### config.mk
export PLATFORM = asap7
export DESIGN_NAME = bin2bcd_seq
export DESIGN_NICKNAME = d
export VERILOG_FILES = /design/src/rtl/bin2bcd_seq.sv
export SDC_FILE = /design/constraint.sdc
export NUM_CORES = 1
export LEC_CHECK = 0
export ABC_AREA = 1
export CELL_PAD_IN_SITES_DETAIL_PLACEMENT = 0
export CELL_PAD_IN_SITES_GLOBAL_PLACEMENT = 2
export CORE_MARGIN = 1
export CORE_UTILIZATION = 41
export CORNER = TC
export DETAILED_ROUTE_END_ITERATION = 8
export DONT_BUFFER_PORTS = 1
export GPL_TIMING_DRIVEN = 0
export PLACE_DENSITY_LB_ADDON = 0.1
export SYNTH_ARGS = -nofsm -noshare
export SYNTH_HDL_FRONTEND = slang
export SYNTH_SLANG_ARGS = --single-unit
### constraint.sdc
# times in ps, capacitances in fF
create_clock -name clk -period 238 [get_ports clk]
set_input_delay 23.8 -clock clk [delete_from_list [all_inputs] [get_ports clk]]
set_output_delay 23.8 -clock clk [all_outputs]
set_load 0.5 [all_outputs]
### src/rtl/bin2bcd_seq.sv
// Sequential binary-to-BCD converter (shift-and-add-3), one input bit per clock.
// Latency: WIDTH+1 edges from the accepted start to the done pulse (17 for WIDTH=16).
// Backpressure: none; start is only sampled in IDLE and ignored while busy, with no queueing.
//
// Ports:
//   clk    system clock, rising edge
//   rst    synchronous active-high reset
//   start  request a conversion (sampled only when idle)
//   bin    binary operand, captured on the edge that accepts start
//   busy   high while a conversion is in progress
//   done   one-cycle pulse when bcd (and sign) update
//   bcd    packed BCD result, digit 0 (units) in bits [3:0], held until next completion
//   sign   result sign, present only when BIN2BCD_SIGNED_EN is defined
//
// Optional feature: define BIN2BCD_SIGNED_EN to treat bin as two's complement;
// the magnitude is converted and the sign is reported on the sign port.
module bin2bcd_seq #(
  parameter int WIDTH  = 16,
  parameter int DIGITS = 5
) (
  input  logic                  clk,
  input  logic                  rst,
  input  logic                  start,
  input  logic [WIDTH-1:0]      bin,
  output logic                  busy,
  output logic                  done,
  output logic [4*DIGITS-1:0]   bcd
`ifdef BIN2BCD_SIGNED_EN
  ,
  output logic                  sign
`endif
);

  localparam int CW = $clog2(WIDTH + 1);
  localparam int SW = 4 * DIGITS;

  typedef enum logic {
    IDLE  = 1'b0,
    SHIFT = 1'b1
  } state_t;

  state_t           state;
  logic [WIDTH-1:0] bin_r;
  logic [SW-1:0]    scratch;
  logic [CW-1:0]    cnt;

  logic [SW-1:0]       corrected;
  logic [SW+WIDTH-1:0] shifted;
  logic [WIDTH-1:0]    operand;

`ifdef BIN2BCD_SIGNED_EN
  logic sign_r;

  // Negating the most negative value wraps back to 2^(WIDTH-1), which is
  // exactly the magnitude we want when read as unsigned.
  assign operand = bin[WIDTH-1] ? (~bin + WIDTH'(1)) : bin;
`else
  assign operand = bin;
`endif

  // Every digit is corrected from the pre-shift value; a digit of 5..9 becomes
  // 8..12 so that the following shift carries into the next digit correctly.
  always_comb begin
    corrected = scratch;
    for (int i = 0; i < DIGITS; i++) begin
      if (scratch[4*i +: 4] >= 4'd5) begin
        corrected[4*i +: 4] = scratch[4*i +: 4] + 4'd3;
      end
    end
  end

  // The MSB of bin_r moves into scratch bit 0 as the pair shifts left.
  assign shifted = {corrected, bin_r} << 1;

  always_ff @(posedge clk) begin
    if (rst) begin
      state   <= IDLE;
      busy    <= 1'b0;
      done    <= 1'b0;
      bcd     <= '0;
      bin_r   <= '0;
      scratch <= '0;
      cnt     <= '0;
`ifdef BIN2BCD_SIGNED_EN
      sign_r  <= 1'b0;
      sign    <= 1'b0;
`endif
    end else begin
      done <= 1'b0;
      case (state)
        IDLE: begin
          if (start) begin
            bin_r   <= operand;
            scratch <= '0;
            cnt     <= CW'(WIDTH);
            busy    <= 1'b1;
            state   <= SHIFT;
`ifdef BIN2BCD_SIGNED_EN
            sign_r  <= bin[WIDTH-1];
`endif
          end
        end
        SHIFT: begin
          scratch <= shifted[SW+WIDTH-1:WIDTH];
          bin_r   <= shifted[WIDTH-1:0];
          cnt     <= cnt - CW'(1);
          // Last bit: publish the freshly shifted scratch, not the stale register.
          if (cnt == CW'(1)) begin
            bcd   <= shifted[SW+WIDTH-1:WIDTH];
            done  <= 1'b1;
            busy  <= 1'b0;
            state <= IDLE;
`ifdef BIN2BCD_SIGNED_EN
            sign  <= sign_r;
`endif
          end
        end
        default: state <= IDLE;
      endcase
    end
  end

endmodule
### asap7_excerpts/config.mk
# Excerpt of asap7/config.mk
# A value set with ?= is a default, which the design's own settings replace.
export DONT_USE_CELLS          = *x1p*_ASAP7* *xp*_ASAP7*
export DONT_USE_CELLS          += SDF* ICG*
export PLACE_DENSITY ?= 0.60
export MIN_ROUTING_LAYER       ?= M2
export MIN_CLK_ROUTING_LAYER   ?= M4
export MAX_ROUTING_LAYER       ?= M7
### asap7_excerpts/tech.lef
# Excerpt of asap7/lef/asap7_tech_1x_201209.lef
LAYER M1
  TYPE ROUTING ;
  DIRECTION VERTICAL ;
  PITCH 0.036 ;
  WIDTH 0.018 ;
END M1
LAYER M2
  TYPE ROUTING ;
  DIRECTION HORIZONTAL ;
  WIDTH 0.018 ;
  PITCH 0.045 0.036 ;
END M2
LAYER M3
  TYPE ROUTING ;
  DIRECTION VERTICAL ;
  PITCH 0.036 ;
  WIDTH 0.018 ;
END M3
LAYER M4
  TYPE ROUTING ;
  DIRECTION HORIZONTAL ;
  PITCH 0.048 ;
  WIDTH 0.024 ;
END M4
LAYER M5
  TYPE ROUTING ;
  DIRECTION VERTICAL ;
  PITCH 0.048 ;
  WIDTH 0.024 ;
END M5
LAYER M6
  TYPE ROUTING ;
  DIRECTION HORIZONTAL ;
  PITCH 0.064 ;
  WIDTH 0.032 ;
END M6
LAYER M7
  TYPE ROUTING ;
  DIRECTION VERTICAL ;
  PITCH 0.064 ;
  WIDTH 0.032 ;
  TYPE ROUTING ;
  DIRECTION VERTICAL ;
END M7
# Excerpt of asap7/lef/asap7sc7p5t_28_R_1x_220121a.lef
SITE asap7sc7p5t
  CLASS CORE ;
  SIZE 0.054 BY 0.270 ;
END asap7sc7p5t
### asap7_excerpts/setRC.tcl
# Excerpt of asap7/setRC.tcl
# kohm/um and fF/um, for estimates until the routed wires are extracted.
set_layer_rc -layer M2 -resistance 4.62311E-02 -capacitance 1.84542E-01
set_layer_rc -layer M3 -resistance 3.63251E-02 -capacitance 1.53955E-01
set_layer_rc -layer M4 -resistance 2.03083E-02 -capacitance 1.89434E-01
set_layer_rc -layer M5 -resistance 1.93005E-02 -capacitance 1.71593E-01
set_layer_rc -layer M6 -resistance 1.18619E-02 -capacitance 1.76146E-01
set_layer_rc -layer M7 -resistance 1.25311E-02 -capacitance 1.47030E-01
set_wire_rc -signal -resistance 3.23151E-02 -capacitance 1.73323E-01
set_wire_rc -clock -resistance 5.13971E-02 -capacitance 1.44549E-01
### asap7_excerpts/cells.lib
/* An excerpt, not the whole library; the values are those that the flow read. It holds, for a
   selection of cell families, the type with the most total area after synthesis of run 1. It also
   covers part of the worst setup path after layout of run 1. Delay tables are given for some arcs
   of that path, cut to the rows and columns near its slews and loads. Where several tables fit an
   arc's edges, the slowest sets its delay; tables that set no delay on this path are left out. The
   other tables are samples, cut to their first index points. Units and nominal conditions, the same
   in each file, are given once. Everything else is left out. */
/* asap7/lib/NLDM/asap7sc7p5t_AO_RVT_TT_nldm_211120.lib.gz */
library (asap7sc7p5t_AO_RVT_TT_nldm_211120) {
  delay_model : table_lookup;
  capacitive_load_unit (1,ff);
  leakage_power_unit : "1pW";
  time_unit : "1ps";
  voltage_unit : "1V";
  input_threshold_pct_fall : 50;
  input_threshold_pct_rise : 50;
  nom_temperature : 25;
  nom_voltage : 0.7;
  output_threshold_pct_fall : 50;
  output_threshold_pct_rise : 50;
  slew_lower_threshold_pct_fall : 10;
  slew_lower_threshold_pct_rise : 10;
  slew_upper_threshold_pct_fall : 90;
  slew_upper_threshold_pct_rise : 90;
  operating_conditions (PVT_0P7V_25C) {
    process : 1;
    temperature : 25;
    voltage : 0.7;
  }
  lu_table_template (delay_template_7x7_x1) {
    variable_1 : input_net_transition;
    variable_2 : total_output_net_capacitance;
  }
  power_lut_template (power_template_7x7_x1) {
    variable_1 : input_transition_time;
    variable_2 : total_output_net_capacitance;
  }
  cell (AO22x1_ASAP7_75t_R) {
    area : 0.13122;
    pin (Y) {
      direction : output;
      function : "(A1 * A2) + (B1 * B2)";
      max_capacitance : 46.08;
      timing () {
        related_pin : "B1";
        timing_sense : positive_unate;
        timing_type : combinational;
        when : "(!A1 * A2 * B2)";
        cell_rise (delay_template_7x7_x1) {
          index_1 ("10, 20, 40, 80");
          index_2 ("0.72, 1.44");
          values ( \
            "21.5785, 25.1825", \
            "23.7915, 27.3926", \
            "27.5009, 31.1866", \
            "33.0359, 36.8237" \
          );
        }
      }
    }
    pin (A1) {
      direction : input;
      capacitance : 0.373286;
    }
    pin (A2) {
      direction : input;
      capacitance : 0.408576;
    }
    pin (B1) {
      direction : input;
      capacitance : 0.396932;
    }
    pin (B2) {
      direction : input;
      capacitance : 0.423442;
    }
  }
  cell (AOI21x1_ASAP7_75t_R) {
    area : 0.11664;
    leakage_power () {
      value : 126.959;
    }
    pin (Y) {
      direction : output;
      function : "(!A1 * !B) + (!A2 * !B)";
      max_capacitance : 23.04;
      internal_power () {
        related_pin : "B";
        when : "(!A1 * !A2)";
        rise_power (power_template_7x7_x1) {
          index_1 ("5, 10, 20");
          index_2 ("0.36, 0.72");
          values ( \
            "0.253657, 0.257604", \
            "0.247912, 0.252821", \
            "0.24765, 0.247589" \
          );
        }
      }
    }
    pin (A1) {
      direction : input;
      capacitance : 1.11252;
    }
    pin (A2) {
      direction : input;
      capacitance : 0.963289;
    }
    pin (B) {
      direction : input;
      capacitance : 1.13437;
    }
  }
}
/* asap7/lib/NLDM/asap7sc7p5t_INVBUF_RVT_TT_nldm_220122.lib.gz */
library (asap7sc7p5t_INVBUF_RVT_TT_nldm_211120) {
  lu_table_template (delay_template_7x7_x1) {
    variable_1 : input_net_transition;
    variable_2 : total_output_net_capacitance;
  }
  cell (BUFx2_ASAP7_75t_R) {
    area : 0.0729;
    pin (Y) {
      direction : output;
      function : "A";
      max_capacitance : 92.16;
      timing () {
        related_pin : "A";
        timing_sense : positive_unate;
        timing_type : combinational;
        cell_rise (delay_template_7x7_x1) {
          index_1 ("5, 10, 20, 40");
          index_2 ("1.44, 2.88, 5.76, 11.52");
          values ( \
            "17.1391, 20.4947, 26.5415, 38.1179", \
            "18.9382, 22.2233, 28.3809, 39.8884", \
            "22.2077, 25.515, 31.5351, 43.0399", \
            "27.6291, 31.04, 37.1229, 48.6769" \
          );
        }
      }
    }
    pin (A) {
      direction : input;
      capacitance : 0.534279;
    }
  }
  cell (BUFx6f_ASAP7_75t_R) {
    area : 0.1458;
    pin (Y) {
      direction : output;
      function : "A";
      max_capacitance : 184.32;
      timing () {
        related_pin : "A";
        timing_sense : positive_unate;
        timing_type : combinational;
        cell_rise (delay_template_7x7_x1) {
          index_1 ("10, 20, 40");
          index_2 ("5.76, 11.52");
          values ( \
            "18.8364, 23.095", \
            "22.1322, 26.3731", \
            "27.1907, 31.4782" \
          );
        }
      }
    }
    pin (A) {
      direction : input;
      capacitance : 1.20287;
    }
  }
  cell (INVx1_ASAP7_75t_R) {
    area : 0.04374;
    leakage_power () {
      value : 51.1588;
    }
    pin (Y) {
      direction : output;
      function : "!A";
      max_capacitance : 46.08;
    }
    pin (A) {
      direction : input;
      capacitance : 0.619928;
    }
  }
  cell (INVx3_ASAP7_75t_R) {
    area : 0.0729;
    pin (Y) {
      direction : output;
      function : "!A";
      max_capacitance : 92.16;
      timing () {
        related_pin : "A";
        timing_sense : negative_unate;
        timing_type : combinational;
        cell_fall (delay_template_7x7_x1) {
          index_1 ("10, 20");
          index_2 ("2.88, 5.76, 11.52");
          values ( \
            "8.34563, 11.4836, 17.7814", \
            "10.9878, 14.9703, 21.4408" \
          );
        }
      }
    }
    pin (A) {
      direction : input;
      capacitance : 1.76686;
    }
  }
}
/* asap7/lib/NLDM/asap7sc7p5t_OA_RVT_TT_nldm_211120.lib.gz */
library (asap7sc7p5t_OA_RVT_TT_nldm_211120) {
  cell (OAI21x1_ASAP7_75t_R) {
    area : 0.11664;
    leakage_power () {
      value : 140.085;
    }
    pin (Y) {
      direction : output;
      function : "(!A1 * !A2) + (!B)";
      max_capacitance : 46.08;
    }
    pin (A1) {
      direction : input;
      capacitance : 1.1124;
    }
    pin (A2) {
      direction : input;
      capacitance : 0.952497;
    }
    pin (B) {
      direction : input;
      capacitance : 1.25069;
    }
  }
}
/* asap7/lib/NLDM/asap7sc7p5t_SEQ_RVT_TT_nldm_220123.lib */
library (asap7sc7p5t_SEQ_RVT_TT_nldm_220123) {
  lu_table_template (delay_template_7x7) {
    variable_1 : input_net_transition;
    variable_2 : total_output_net_capacitance;
  }
  power_lut_template (passive_power_template_7x1) {
    variable_1 : input_transition_time;
  }
  cell (DFFHQNx1_ASAP7_75t_R) {
    area : 0.2916;
    leakage_power () {
      value : 229.737;
    }
    pin (QN) {
      direction : output;
      function : "IQN";
      max_capacitance : 46.08;
      timing () {
        related_pin : "CLK";
        timing_sense : non_unate;
        timing_type : rising_edge;
        cell_rise (delay_template_7x7) {
          index_1 ("10, 20, 40, 80");
          index_2 ("0.72, 1.44");
          values ( \
            "48.6113, 53.4897", \
            "51.8696, 56.7494", \
            "57.2704, 62.1524", \
            "64.7174, 69.5804" \
          );
        }
      }
    }
    pin (CLK) {
      direction : input;
      capacitance : 0.474736;
      internal_power () {
        when : "(!D * !QN)";
        fall_power (passive_power_template_7x1) {
          index_1 ("5, 10, 20");
          values ( \
            "0.573837, 0.570405, 0.564506" \
          );
        }
      }
    }
    pin (D) {
      direction : input;
      capacitance : 0.558822;
    }
    ff (IQN,IQNN) {
      clocked_on : "CLK";
      next_state : "!D";
    }
  }
}
/* asap7/lib/NLDM/asap7sc7p5t_SIMPLE_RVT_TT_nldm_211120.lib.gz */
library (asap7sc7p5t_SIMPLE_RVT_TT_nldm_211120) {
  lu_table_template (delay_template_7x7_x1) {
    variable_1 : input_net_transition;
    variable_2 : total_output_net_capacitance;
  }
  cell (AND2x2_ASAP7_75t_R) {
    area : 0.08748;
    pin (Y) {
      direction : output;
      function : "(A * B)";
      max_capacitance : 92.16;
      timing () {
        related_pin : "B";
        timing_sense : positive_unate;
        timing_type : combinational;
        cell_rise (delay_template_7x7_x1) {
          index_1 ("5, 10");
          index_2 ("1.44, 2.88, 5.76");
          values ( \
            "19.3874, 22.9997, 29.2926", \
            "21.042, 24.6474, 30.9179" \
          );
        }
      }
    }
    pin (A) {
      direction : input;
      capacitance : 0.483326;
    }
    pin (B) {
      direction : input;
      capacitance : 0.526322;
    }
  }
  cell (NAND2x1_ASAP7_75t_R) {
    area : 0.08748;
    leakage_power () {
      value : 91.2355;
    }
    pin (Y) {
      direction : output;
      function : "(!A) + (!B)";
      max_capacitance : 46.08;
    }
    pin (A) {
      direction : input;
      capacitance : 0.990183;
    }
    pin (B) {
      direction : input;
      capacitance : 0.990331;
    }
  }
  cell (NOR2x1_ASAP7_75t_R) {
    area : 0.08748;
    pin (Y) {
      direction : output;
      function : "(!A * !B)";
      max_capacitance : 46.08;
      timing () {
        related_pin : "B";
        timing_sense : negative_unate;
        timing_type : combinational;
        cell_rise (delay_template_7x7_x1) {
          index_1 ("5, 10, 20");
          index_2 ("2.88, 5.76");
          values ( \
            "16.8677, 28.0452", \
            "18.3724, 29.6078", \
            "21.623, 32.8967" \
          );
        }
      }
    }
    pin (A) {
      direction : input;
      capacitance : 1.00136;
    }
    pin (B) {
      direction : input;
      capacitance : 1.01718;
    }
  }
}
# Use of the excerpt's cells after synthesis of run 1
# lib_cell count area_um2
set synth_cell_usage {}
lappend synth_cell_usage {DFFHQNx1 64 18.662}
lappend synth_cell_usage {AOI21x1 50 5.832}
lappend synth_cell_usage {NAND2x1 54 4.724}
lappend synth_cell_usage {INVx1 62 2.712}
lappend synth_cell_usage {OAI21x1 22 2.566}
lappend synth_cell_usage {AO22x1 17 2.231}
lappend synth_cell_usage {NOR2x1 18 1.575}
lappend synth_cell_usage {BUFx2 20 1.458}
lappend synth_cell_usage {AND2x2 9 0.787}
lappend synth_cell_usage {BUFx6f 2 0.292}
lappend synth_cell_usage {INVx3 1 0.073}
lappend synth_cell_usage {{types not in the excerpt (13)} 73 8.442}
lappend synth_cell_usage {total 392 49.353}

# Cell delays on the worst setup path of the routed design of run 1
# With extracted wires. A load is pins plus wire; the timer also models wire resistance, so a delay can differ from the table's value at that load.
dict set report layout_launch {
  kind {reg-to-reg}
  launch_clk_at_ps 62.0
}
# lib_cell pins edge_in_out wire_delay_in_ps input_transition_ps load_cap_fF cell_delay_ps
set layout_path_arcs {}
lappend layout_path_arcs {DFFHQNx1 {CLK -> QN} {rise -> rise} 0.0 21.0 1.26 55.8}
lappend layout_path_arcs {BUFx6f {A -> Y} {rise -> rise} 0.1 22.8 6.59 23.1}
lappend layout_path_arcs {INVx3 {A -> Y} {rise -> fall} 1.3 15.2 5.90 13.2}
lappend layout_path_arcs {NOR2x1 {B -> Y} {fall -> rise} 0.5 17.2 3.44 22.8}
lappend layout_path_arcs {BUFx2 {A -> Y} {rise -> rise} 0.3 36.3 6.24 36.5}
lappend layout_path_arcs {AO22x1 {B1 -> Y} {rise -> rise} 0.8 32.9 0.55 25.3}
lappend layout_path_arcs {BUFx2 {A -> Y} {rise -> rise} 0.0 11.4 0.59 17.4}
lappend layout_path_arcs {AND2x2 {B -> Y} {rise -> rise} 0.0 7.1 0.60 18.0}
dict set report layout_capture {
  t_arrival_ps 277.2
  required_ps 289.0
  setup_slack_ps 11.8
}

==> results of run 1 <==
[timing repair]
item	CTS	global route
pin swaps	1	1
endpoints found under the hold margin	17	1
setup buffers	1	2
resized for setup	1	2
hold buffers	32	1
endpoints found under the setup margin	10	8
[through the flow]
step	setup slack (ps)	hold slack, ps
after floorplan	11.6	47.4
final	11.8	13.6
after CTS	4.15	0.113
after detailed placement	-13.1	47.9
after global placement	-13.3	47.7
after global routing	2.13	8.46
[placed cells by master (no fill, tap or decap), types with 2 or more instances in the layout]
master    count
DFFHQNx1     64
INVx1        62
BUFx2        55
NAND2x1      54
AOI21x1      50
OA21x2       25
OAI21x1      22
NOR2x1       18
AO22x1       17
AND3x1       11
NOR3x1       10
AND2x2        9
XOR2x2        9
BUFx4         9
OR3x1         6
BUFx6f        4
AO21x1        4
INVx3         2
NAND2x2       2
BUFx10        2
BUFx4f        2
BUFx3         2
[registers in the layout (all words and copies together) (netlist names)]
| signal | count |
|---|---|
| scratch | 20 |
| cnt | 5 |
| bin_r | 16 |
| state | 1 |
| done | 1 |
| bcd | 20 |
| busy | 1 |
[layout make-up]
cell class / count / area (sq um)
Buffer: 24 / 2.01
Clock buffer: 15 / 1.71
Clock inverter: 1 / 0.0729
Fill cell: 660 / 61.6
Inverter: 64 / 2.84
Multi-Input combinational cell: 240 / 25.9
Sequential cell: 64 / 18.7
Tap cell: 80 / 2.33
Timing Repair Buffer: 36 / 2.73
[final timing paths]
| path | startpoint | end | slack (ps) | cells after the start |
|---|---|---|---|---|
| setup reg to reg | state$_SDFF_PP0_ | bin_r[0]$_SDFFE_PP0P_ | 12 | 7 |
| setup / recovery | state$_SDFF_PP0_ | bin_r[0]$_SDFFE_PP0P_ | 12 | 7 |
| hold / removal | bin[1] | bin_r[1]$_SDFFE_PP0P_ | 14 | 4 |
| hold reg to reg | bin_r[15]$_SDFFE_PP0P_ | bcd[0]$_SDFFE_PP0P_ | 48 | 1 |
[routing by layer]
metal  vias up  part of all wire (%)
M1        1349                     -
M2        1785                    45
M3         112                    46
M4          44                   6.1
M5           0                   3.2
M6           0                     0
M7           -                     0
[critical path: stages (launching register included)]
cell	delay, ps
DFFHQNx1	56
BUFx6f	23
INVx3	13
NOR2x1	23
BUFx2	37
AO22x1	25
BUFx2	17
AND2x2	18
[kinds of logic after synthesis]
| family | synth area share [%] |
|---|---|
| flip-flops | 37.8 |
| AO/OA/AOI/OAI | 27.4 |
| AND/OR/NAND/NOR | 22.1 |
| buffers and inverters | 9.72 |
| XOR/XNOR | 2.92 |
[power by group through the flow]
stage / Combinational (mW) / Clock (mW) / Sequential (mW)
floorplan: 0.0595 / 0 / 0.345
global placement: 0.0692 / 0 / 0.345
detailed placement: 0.0693 / 0 / 0.345
CTS: 0.0795 / 0.249 / 0.332
global route: 0.0848 / 0.260 / 0.332
finish: 0.0800 / 0.241 / 0.332
==> impl_metrics.yaml, run 1 <==
floorplanning:
  start_util_pct: 41.9
  dieArea_sq_um: 168
  die_h_microns: 13.0
  coreArea_sq_um: 118
  die_w_microns: 13.0
  io_pins: 41
  rows: 40
sta:
  finalHoldViolations: 0
  relSlewSlack_pct: 76.8
  worst_slew_pin_slew_ps: 74.2
  drv_slew: 0
  layout_min_cycle_time_ps: 226
  rsz0062_at_grt: "no"
  finClkSkew_ps: 4.05
  finalCritPeriodShare_pct: 95.1
  fmax_mhz: 4420
  setup_viol: 0
  fin_setup_tns_ps: 0
logic_synthesis:
  synth-async-reset-ratio_pct: 0
  synthTopCellsByCount: "DFFHQNx1, INVx1, NAND2x1"
  avgSynthCellArea_sq_um: 0.126
  yosysSeqAreaShare_pct: 37.8
  syn_area_sq_um: 49.4
  ys_types: 24
  synth_flop_cell: "DFFHQNx1"
  yosys-top-cells-area: "DFFHQNx1, AOI21x1, NAND2x1"
  synth_warnings: 1
  ys_ff_latch: 64
  netlist_instances: 392
  synth_fp_nets: 411
  synth_top_cell_by_area: "DFFHQNx1"
  synth_most_common_cell: "DFFHQNx1"
  synth_top_area_share_pct: 37.8
detailed_routing:
  avgRoutedWirePerCell_microns: 1.81
  drt-m2-wl_microns: 427
  dr_wl_m3_microns: 435
  drcViolationCount: 0
  drt_iter0_drc: 31
  first_pass_iters: 2
  viasPerCell: 6.28
  antenna_left: 0
  wl_m4_microns: 58
  num_vias: 3290
  wl_microns: 951
global_route:
  grt_util_all_layers_pct: 7.41
  use_m2_pct: 17.5
  grt_pass1_vias: 3138
  grt_overflow: 0
  grt_pass1_wl_microns: 1530
  grt_busiest_layer: "M2"
  grt_max_degree: 11
  grt_util_m3_pct: 13.6
  grt_use_m4_pct: 2.92
power:
  p_seq_share_pct: 50.8
  clkPwrFrac_pct: 36.9
  powerDensity_nw_per_um2: 11600
  swShare_pct: 25.1
  total_power_uw: 654
  intPower_uw: 490
  leakagePower_nw: 51.0
  p_comb_share_pct: 12.2
  peakVddDrop_mv: 5.26
  power.switching_uw: 164
place:
  dp_hpwl_microns: 668
  dpl_cell_area_sq_um: 51.7
  dpl.cell_count: 472
  port_buffers: 0
  gp_congestion: 0.541
cts:
  clkSinkCount: 64
  clk_latency_ps: 63
  h-tree-depth: 3
  cts_tree: "done"
  clock_path_buffers: 2
  cts_root_buf: "BUFx4"
  clkTransAtPathRegs_ps: 21
  cts_buffers: 9
finish:
  diodes: 0
  drive_gt1_share_pct: 28.4
  nNetsFinal: 458
  area_growth_pct: 14.0
  finalNonFillerCells: 524
  utilization_pct: 47.7
  design_area_sq_um: 56.2
worst_setup_path:
  cp_max_fo: 10
  end_kind: "register"
  cp-start-kind: "register"
  worstPathRequired_ps: 289
  worstPathArrival_ps: 277
  critPathKind: "reg -> reg"
min_path:
  hold_path_class: "in -> reg"
run_status:
  status: "finished clean"
job:
  max_cap_violations: 0
Note: power is estimated with default switching activity, not from simulation.
==> run 2: changes to the inputs <==
Settings changed: PLACE_DENSITY set to 0.81, PLACE_DENSITY_LB_ADDON 0.1 to not set, SLEW_MARGIN set to 20.
==> impl_metrics.yaml, run 2 (synthesis results as in run 1) <==
run_status:
  status: "finished clean"
global_route:
  grt_pass1_wl_microns: 1450
  grt_util_all_layers_pct: 6.99
  grt_max_degree: 11
  grt_pass1_vias: 3106
  grt_overflow: 0
finish:
  layout_common_cells: "DFFHQNx1, INVx1, BUFx2"
  num-fill-cells: 638
  drive_gt1_share_pct: 27.7
  reg_top3: "bcd: 20 flops, scratch: 20 flops, bin_r: 16 flops"
  area_growth_pct: 12.8
  nNetsFinal: 455
  design_area_sq_um: 55.7
  utilization_pct: 47.3
  final_common_cell: "DFFHQNx1"
  diodes: 0
sta:
  worst_slew_pin_slew_ps: 70.1
  finalCritPeriodShare_pct: 95.7
  fmax_mhz: 4390
  drv_slew: 0
  layout_min_cycle_time_ps: 228
  finClkSkew_ps: 3.31
  setup_viol: 0
  fin_hold_ws_ps: 3.04
  relSlewSlack_pct: 78.1
  finalHoldViolations: 0
  fin_setup_tns_ps: 0
  rsz0062_at_grt: "no"
cts:
  cts_root_buf: "BUFx4"
  clock_path_buffers: 2
  h-tree-depth: 3
  cts_buffers: 9
  clk_latency_ps: 61
  cts_tree: "done"
  clkTransAtPathRegs_ps: 21
  clkSinkCount: 64
place:
  dp_hpwl_microns: 646
  gp_congestion: 0.509
  dpl_cell_area_sq_um: 51.7
  port_buffers: 0
floorplanning:
  io_pins: 41
  start_util_pct: 41.9
  dieArea_sq_um: 168
  die_w_microns: 13.0
  rows: 40
  coreArea_sq_um: 118
  die_h_microns: 13.0
job:
  max_cap_violations: 0
worst_setup_path:
  r2r-end: "bcd[2]$_SDFFE_PP0P_"
  critPathKind: "reg -> reg"
  end_kind: "register"
  cp_max_fo: 10
  rr_worst_depth: 7
  worstPathArrival_ps: 276
  r2r_slack_ps: 10
  worstPathRequired_ps: 286
  cp-start-kind: "register"
  r2r_start: "state$_SDFF_PP0_"
detailed_routing:
  wl_microns: 932
  first_pass_iters: 4
  drt_iter0_drc: 43
  num_vias: 3287
  avgRoutedWirePerCell_microns: 1.79
  drcViolationCount: 0
  viasPerCell: 6.32
  antenna_left: 0
min_path:
  min_path_cells: 3
  hp-start: "rst"
  worstHoldEndpoint: "cnt[1]$_SDFFE_PP0P_"
  hold_path_class: "in -> reg"
power:
  leakagePower_nw: 50.1
  p_comb_share_pct: 12.7
  p_seq_share_pct: 53.7
  power.switching_uw: 158
  peakVddDrop_mv: 5.29
  intPower_uw: 461
  clkPwrFrac_pct: 33.6
  powerDensity_nw_per_um2: 11100
  swShare_pct: 25.6
-- run 2: cell count changes in the layout (fill, tap and decap cells not counted) --
| cell | delta |
|---|---|
| BUFx10 | -2 |
| BUFx3 | -1 |
| INVx3 | -1 |
-- run 2: layer usage --
metal | GRT usage, % | vias to the layer above | wire length (microns)
M6 | 0 | 0 | 0
M1 | - | 1342 | -
M3 | 12.9 | 97 | 418
M7 | 0 | - | 0
M5 | 2.77 | 0 | 40
M2 | 16.5 | 1802 | 427
M4 | 2.30 | 46 | 45
-- run 2: worst max path at each step --
stage | from | to | slack (ps) | depth (start not counted)
after CTS | state$_SDFF_PP0_ | bcd[2]$_SDFFE_PP0P_ | 1 | 7
after global placement | cnt[2]$_SDFFE_PP0P_ | bcd[5]$_SDFFE_PP0P_ | -11 | 6
final | state$_SDFF_PP0_ | bcd[2]$_SDFFE_PP0P_ | 10 | 7
after floorplan | cnt[2]$_SDFFE_PP0P_ | bcd[0]$_SDFFE_PP0P_ | 12 | 6
after detailed placement | cnt[2]$_SDFFE_PP0P_ | bcd[6]$_SDFFE_PP0P_ | -11 | 6
after global routing | state$_SDFF_PP0_ | bin_r[10]$_SDFFE_PP0P_ | 3 | 6
-- run 2: power by group through the flow --
| stage | clock, mW | sequential [mW] | combinational, mW |
|---|---|---|---|
| 4_1_cts | 0.213 | 0.332 | 0.0769 |
| 5_1_grt | 0.223 | 0.332 | 0.0828 |
| 2_1_floorplan | 0 | 0.345 | 0.0595 |
| 3_5_place_dp | 0 | 0.345 | 0.0686 |
| 3_3_place_gp | 0 | 0.345 | 0.0682 |
| 6_report | 0.208 | 0.332 | 0.0786 |
-- run 2: metrics by stage --
stage / setup slack [ps] / std cells / total power, mW
5_1_grt: 2.92 / 520 / 0.639
3_5_place_dp: -11.2 / 472 / 0.414
3_3_place_gp: -11.2 / 472 / 0.413
6_report: 10.1 / 520 / 0.619
2_1_floorplan: 11.6 / 392 / 0.404
4_1_cts: 1.44 / 515 / 0.622
-- run 2: area by class of cell --
type,count,area [sq um],share of cell area [%]
repair buffers,33,2.48,4.45
clock buffers,15,1.44,2.59
multi-input cells,240,25.9,46.5
well taps,80,2.33,4.19
plain buffers,24,2.03,3.64
flip-flops and latches,64,18.7,33.5
inverters,64,2.84,5.11
-- run 2: critical path, stage by stage, from the launching register on --
cell and delay [ps]:
DFFHQNx1 56, BUFx6f 23, INVx3 13, AND3x4 31, AOI21x1 30, BUFx6f 33, NAND2x1 14, OAI21x1 9
-- run 2: timing repair --
item,4_1_cts,5_1_grt
endpoints found under the setup margin,10,9
gates cloned,0,0
gates resized for setup,0,3
setup buffers,1,0
pin swaps,1,0
hold buffers,27,5
hold endpoints to repair,16,5
==> run 3: changes to the inputs <==
Settings changed: PLACE_DENSITY 0.81 to 0.85.
==> impl_metrics.yaml, run 3 (synthesis results as in run 1) <==
run_status:
  status: "finished clean"
floorplanning:
  die_h_microns: 13.0
  rows: 40
  io_pins: 41
  coreArea_sq_um: 118
  die_w_microns: 13.0
  start_util_pct: 41.9
  dieArea_sq_um: 168
finish:
  final_common_cell: "DFFHQNx1"
  nNetsFinal: 456
  reg_top3: "bcd: 20 flops, scratch: 20 flops, bin_r: 16 flops"
  area_growth_pct: 13.7
  utilization_pct: 47.6
  num-fill-cells: 616
  drive_gt1_share_pct: 28.1
  diodes: 0
  layout_common_cells: "DFFHQNx1, INVx1, NAND2x1"
  finalNonFillerCells: 522
power:
  p_comb_share_pct: 12.0
  power.switching_uw: 165
  p_seq_share_pct: 50.7
  swShare_pct: 25.3
  intPower_uw: 489
  powerDensity_nw_per_um2: 11700
  peakVddDrop_mv: 5.51
  clkPwrFrac_pct: 37.2
  leakagePower_nw: 50.8
detailed_routing:
  num_vias: 3288
  antenna_left: 0
  first_pass_iters: 3
  drt_iter0_drc: 55
  viasPerCell: 6.30
  wl_microns: 894
  drcViolationCount: 0
  avgRoutedWirePerCell_microns: 1.71
cts:
  cts_root_buf: "BUFx4"
  clock_path_buffers: 2
  h-tree-depth: 3
  clk_latency_ps: 63
  cts_tree: "done"
  clkTransAtPathRegs_ps: 23
  clkSinkCount: 64
  cts_buffers: 9
min_path:
  hold_path_class: "in -> reg"
  min_path_cells: 4
job:
  max_cap_violations: 0
worst_setup_path:
  worstPathRequired_ps: 288
  worstPathArrival_ps: 279
  critPathKind: "reg -> reg"
  cp-start-kind: "register"
  rr_worst_depth: 7
  cp_max_fo: 10
  end_kind: "register"
sta:
  finalCritPeriodShare_pct: 96.3
  fin_hold_ws_ps: 13.7
  finalHoldViolations: 0
  fmax_mhz: 4360
  setup_viol: 0
  drv_slew: 0
  worst_slew_pin_slew_ps: 73.6
  relSlewSlack_pct: 77.0
  layout_min_cycle_time_ps: 229
  finClkSkew_ps: 4.17
  rsz0062_at_grt: "no"
place:
  dpl.cell_count: 472
  dp_hpwl_microns: 631
  gp_congestion: 0.526
  port_buffers: 0
global_route:
  grt_pass1_vias: 3077
  grt_max_degree: 11
  grt_util_all_layers_pct: 6.87
  grt_pass1_wl_microns: 1440
  grt_overflow: 0
[run 3: layer usage]
metal | track usage (%) | vias to the layer above | routed length, microns
M1 | - | 1345 | -
M2 | 16.8 | 1756 | 404
M3 | 12.1 | 141 | 398
M4 | 2.23 | 46 | 57
M5 | 2.92 | 0 | 34
M6 | 0 | 0 | 0
M7 | 0 | - | 0
[run 3: worst paths after layout]
path	endpoint	start	slack [ps]
max	bcd[9]$_SDFFE_PP0P_	state$_SDFF_PP0_	9
min	bin_r[11]$_SDFFE_PP0P_	bin[11]	14
max reg2reg	bcd[9]$_SDFFE_PP0P_	state$_SDFF_PP0_	9
min reg2reg	bcd[0]$_SDFFE_PP0P_	bin_r[15]$_SDFFE_PP0P_	52
[run 3: power groups by stage]
stage,sequential [mW],combinational [mW],clock [mW]
2_1_floorplan,0.345,0.0595,0
3_3_place_gp,0.345,0.0677,0
3_5_place_dp,0.345,0.0681,0
4_1_cts,0.332,0.0773,0.247
5_1_grt,0.332,0.0832,0.259
6_report,0.332,0.0787,0.244
[run 3: area by class of cell]
cell class | instances | area [sq um] | share of cell area [%]
Clock buffer | 15 | 1.71 | 3.04
Buffer | 24 | 2.04 | 3.64
Inverter | 64 | 2.84 | 5.07
Timing Repair Buffer | 34 | 2.55 | 4.55
Tap cell | 80 | 2.33 | 4.16
Multi-Input combinational cell | 240 | 25.9 | 46.2
Clock inverter | 1 | 0.0729 | 0.130
Sequential cell | 64 | 18.7 | 33.3
[run 3: through the flow]
stage	setup WS (ps)	TNS (ps)	area [sq um]	power, mW
2_1_floorplan	11.6	0	49.4	0.404
3_3_place_gp	-10.3	-91.7	51.7	0.413
3_5_place_dp	-10.8	-97.5	51.7	0.413
4_1_cts	1.24	0	55.8	0.657
5_1_grt	0.743	0	56.1	0.675
6_report	8.85	0	56.1	0.655
[run 3: worst max-delay path, cell delays in order, from the launching register on]
cell and delay (ps):
DFFHQNx1 57, BUFx6f 23, INVx3 13, AND3x4 30, AOI21x1 30, BUFx6f 33
NAND2x1 14, OAI21x1 9
[run 3: repair_timing]
| item | in CTS | in global routing |
|---|---|---|
| endpoints found under the setup margin | 10 | 13 |
| hold buffers | 30 | 3 |
| gates resized for setup | 0 | 4 |
| pin swaps | 1 | 0 |
| hold endpoints to repair | 17 | 3 |
| setup buffers | 1 | 0 |
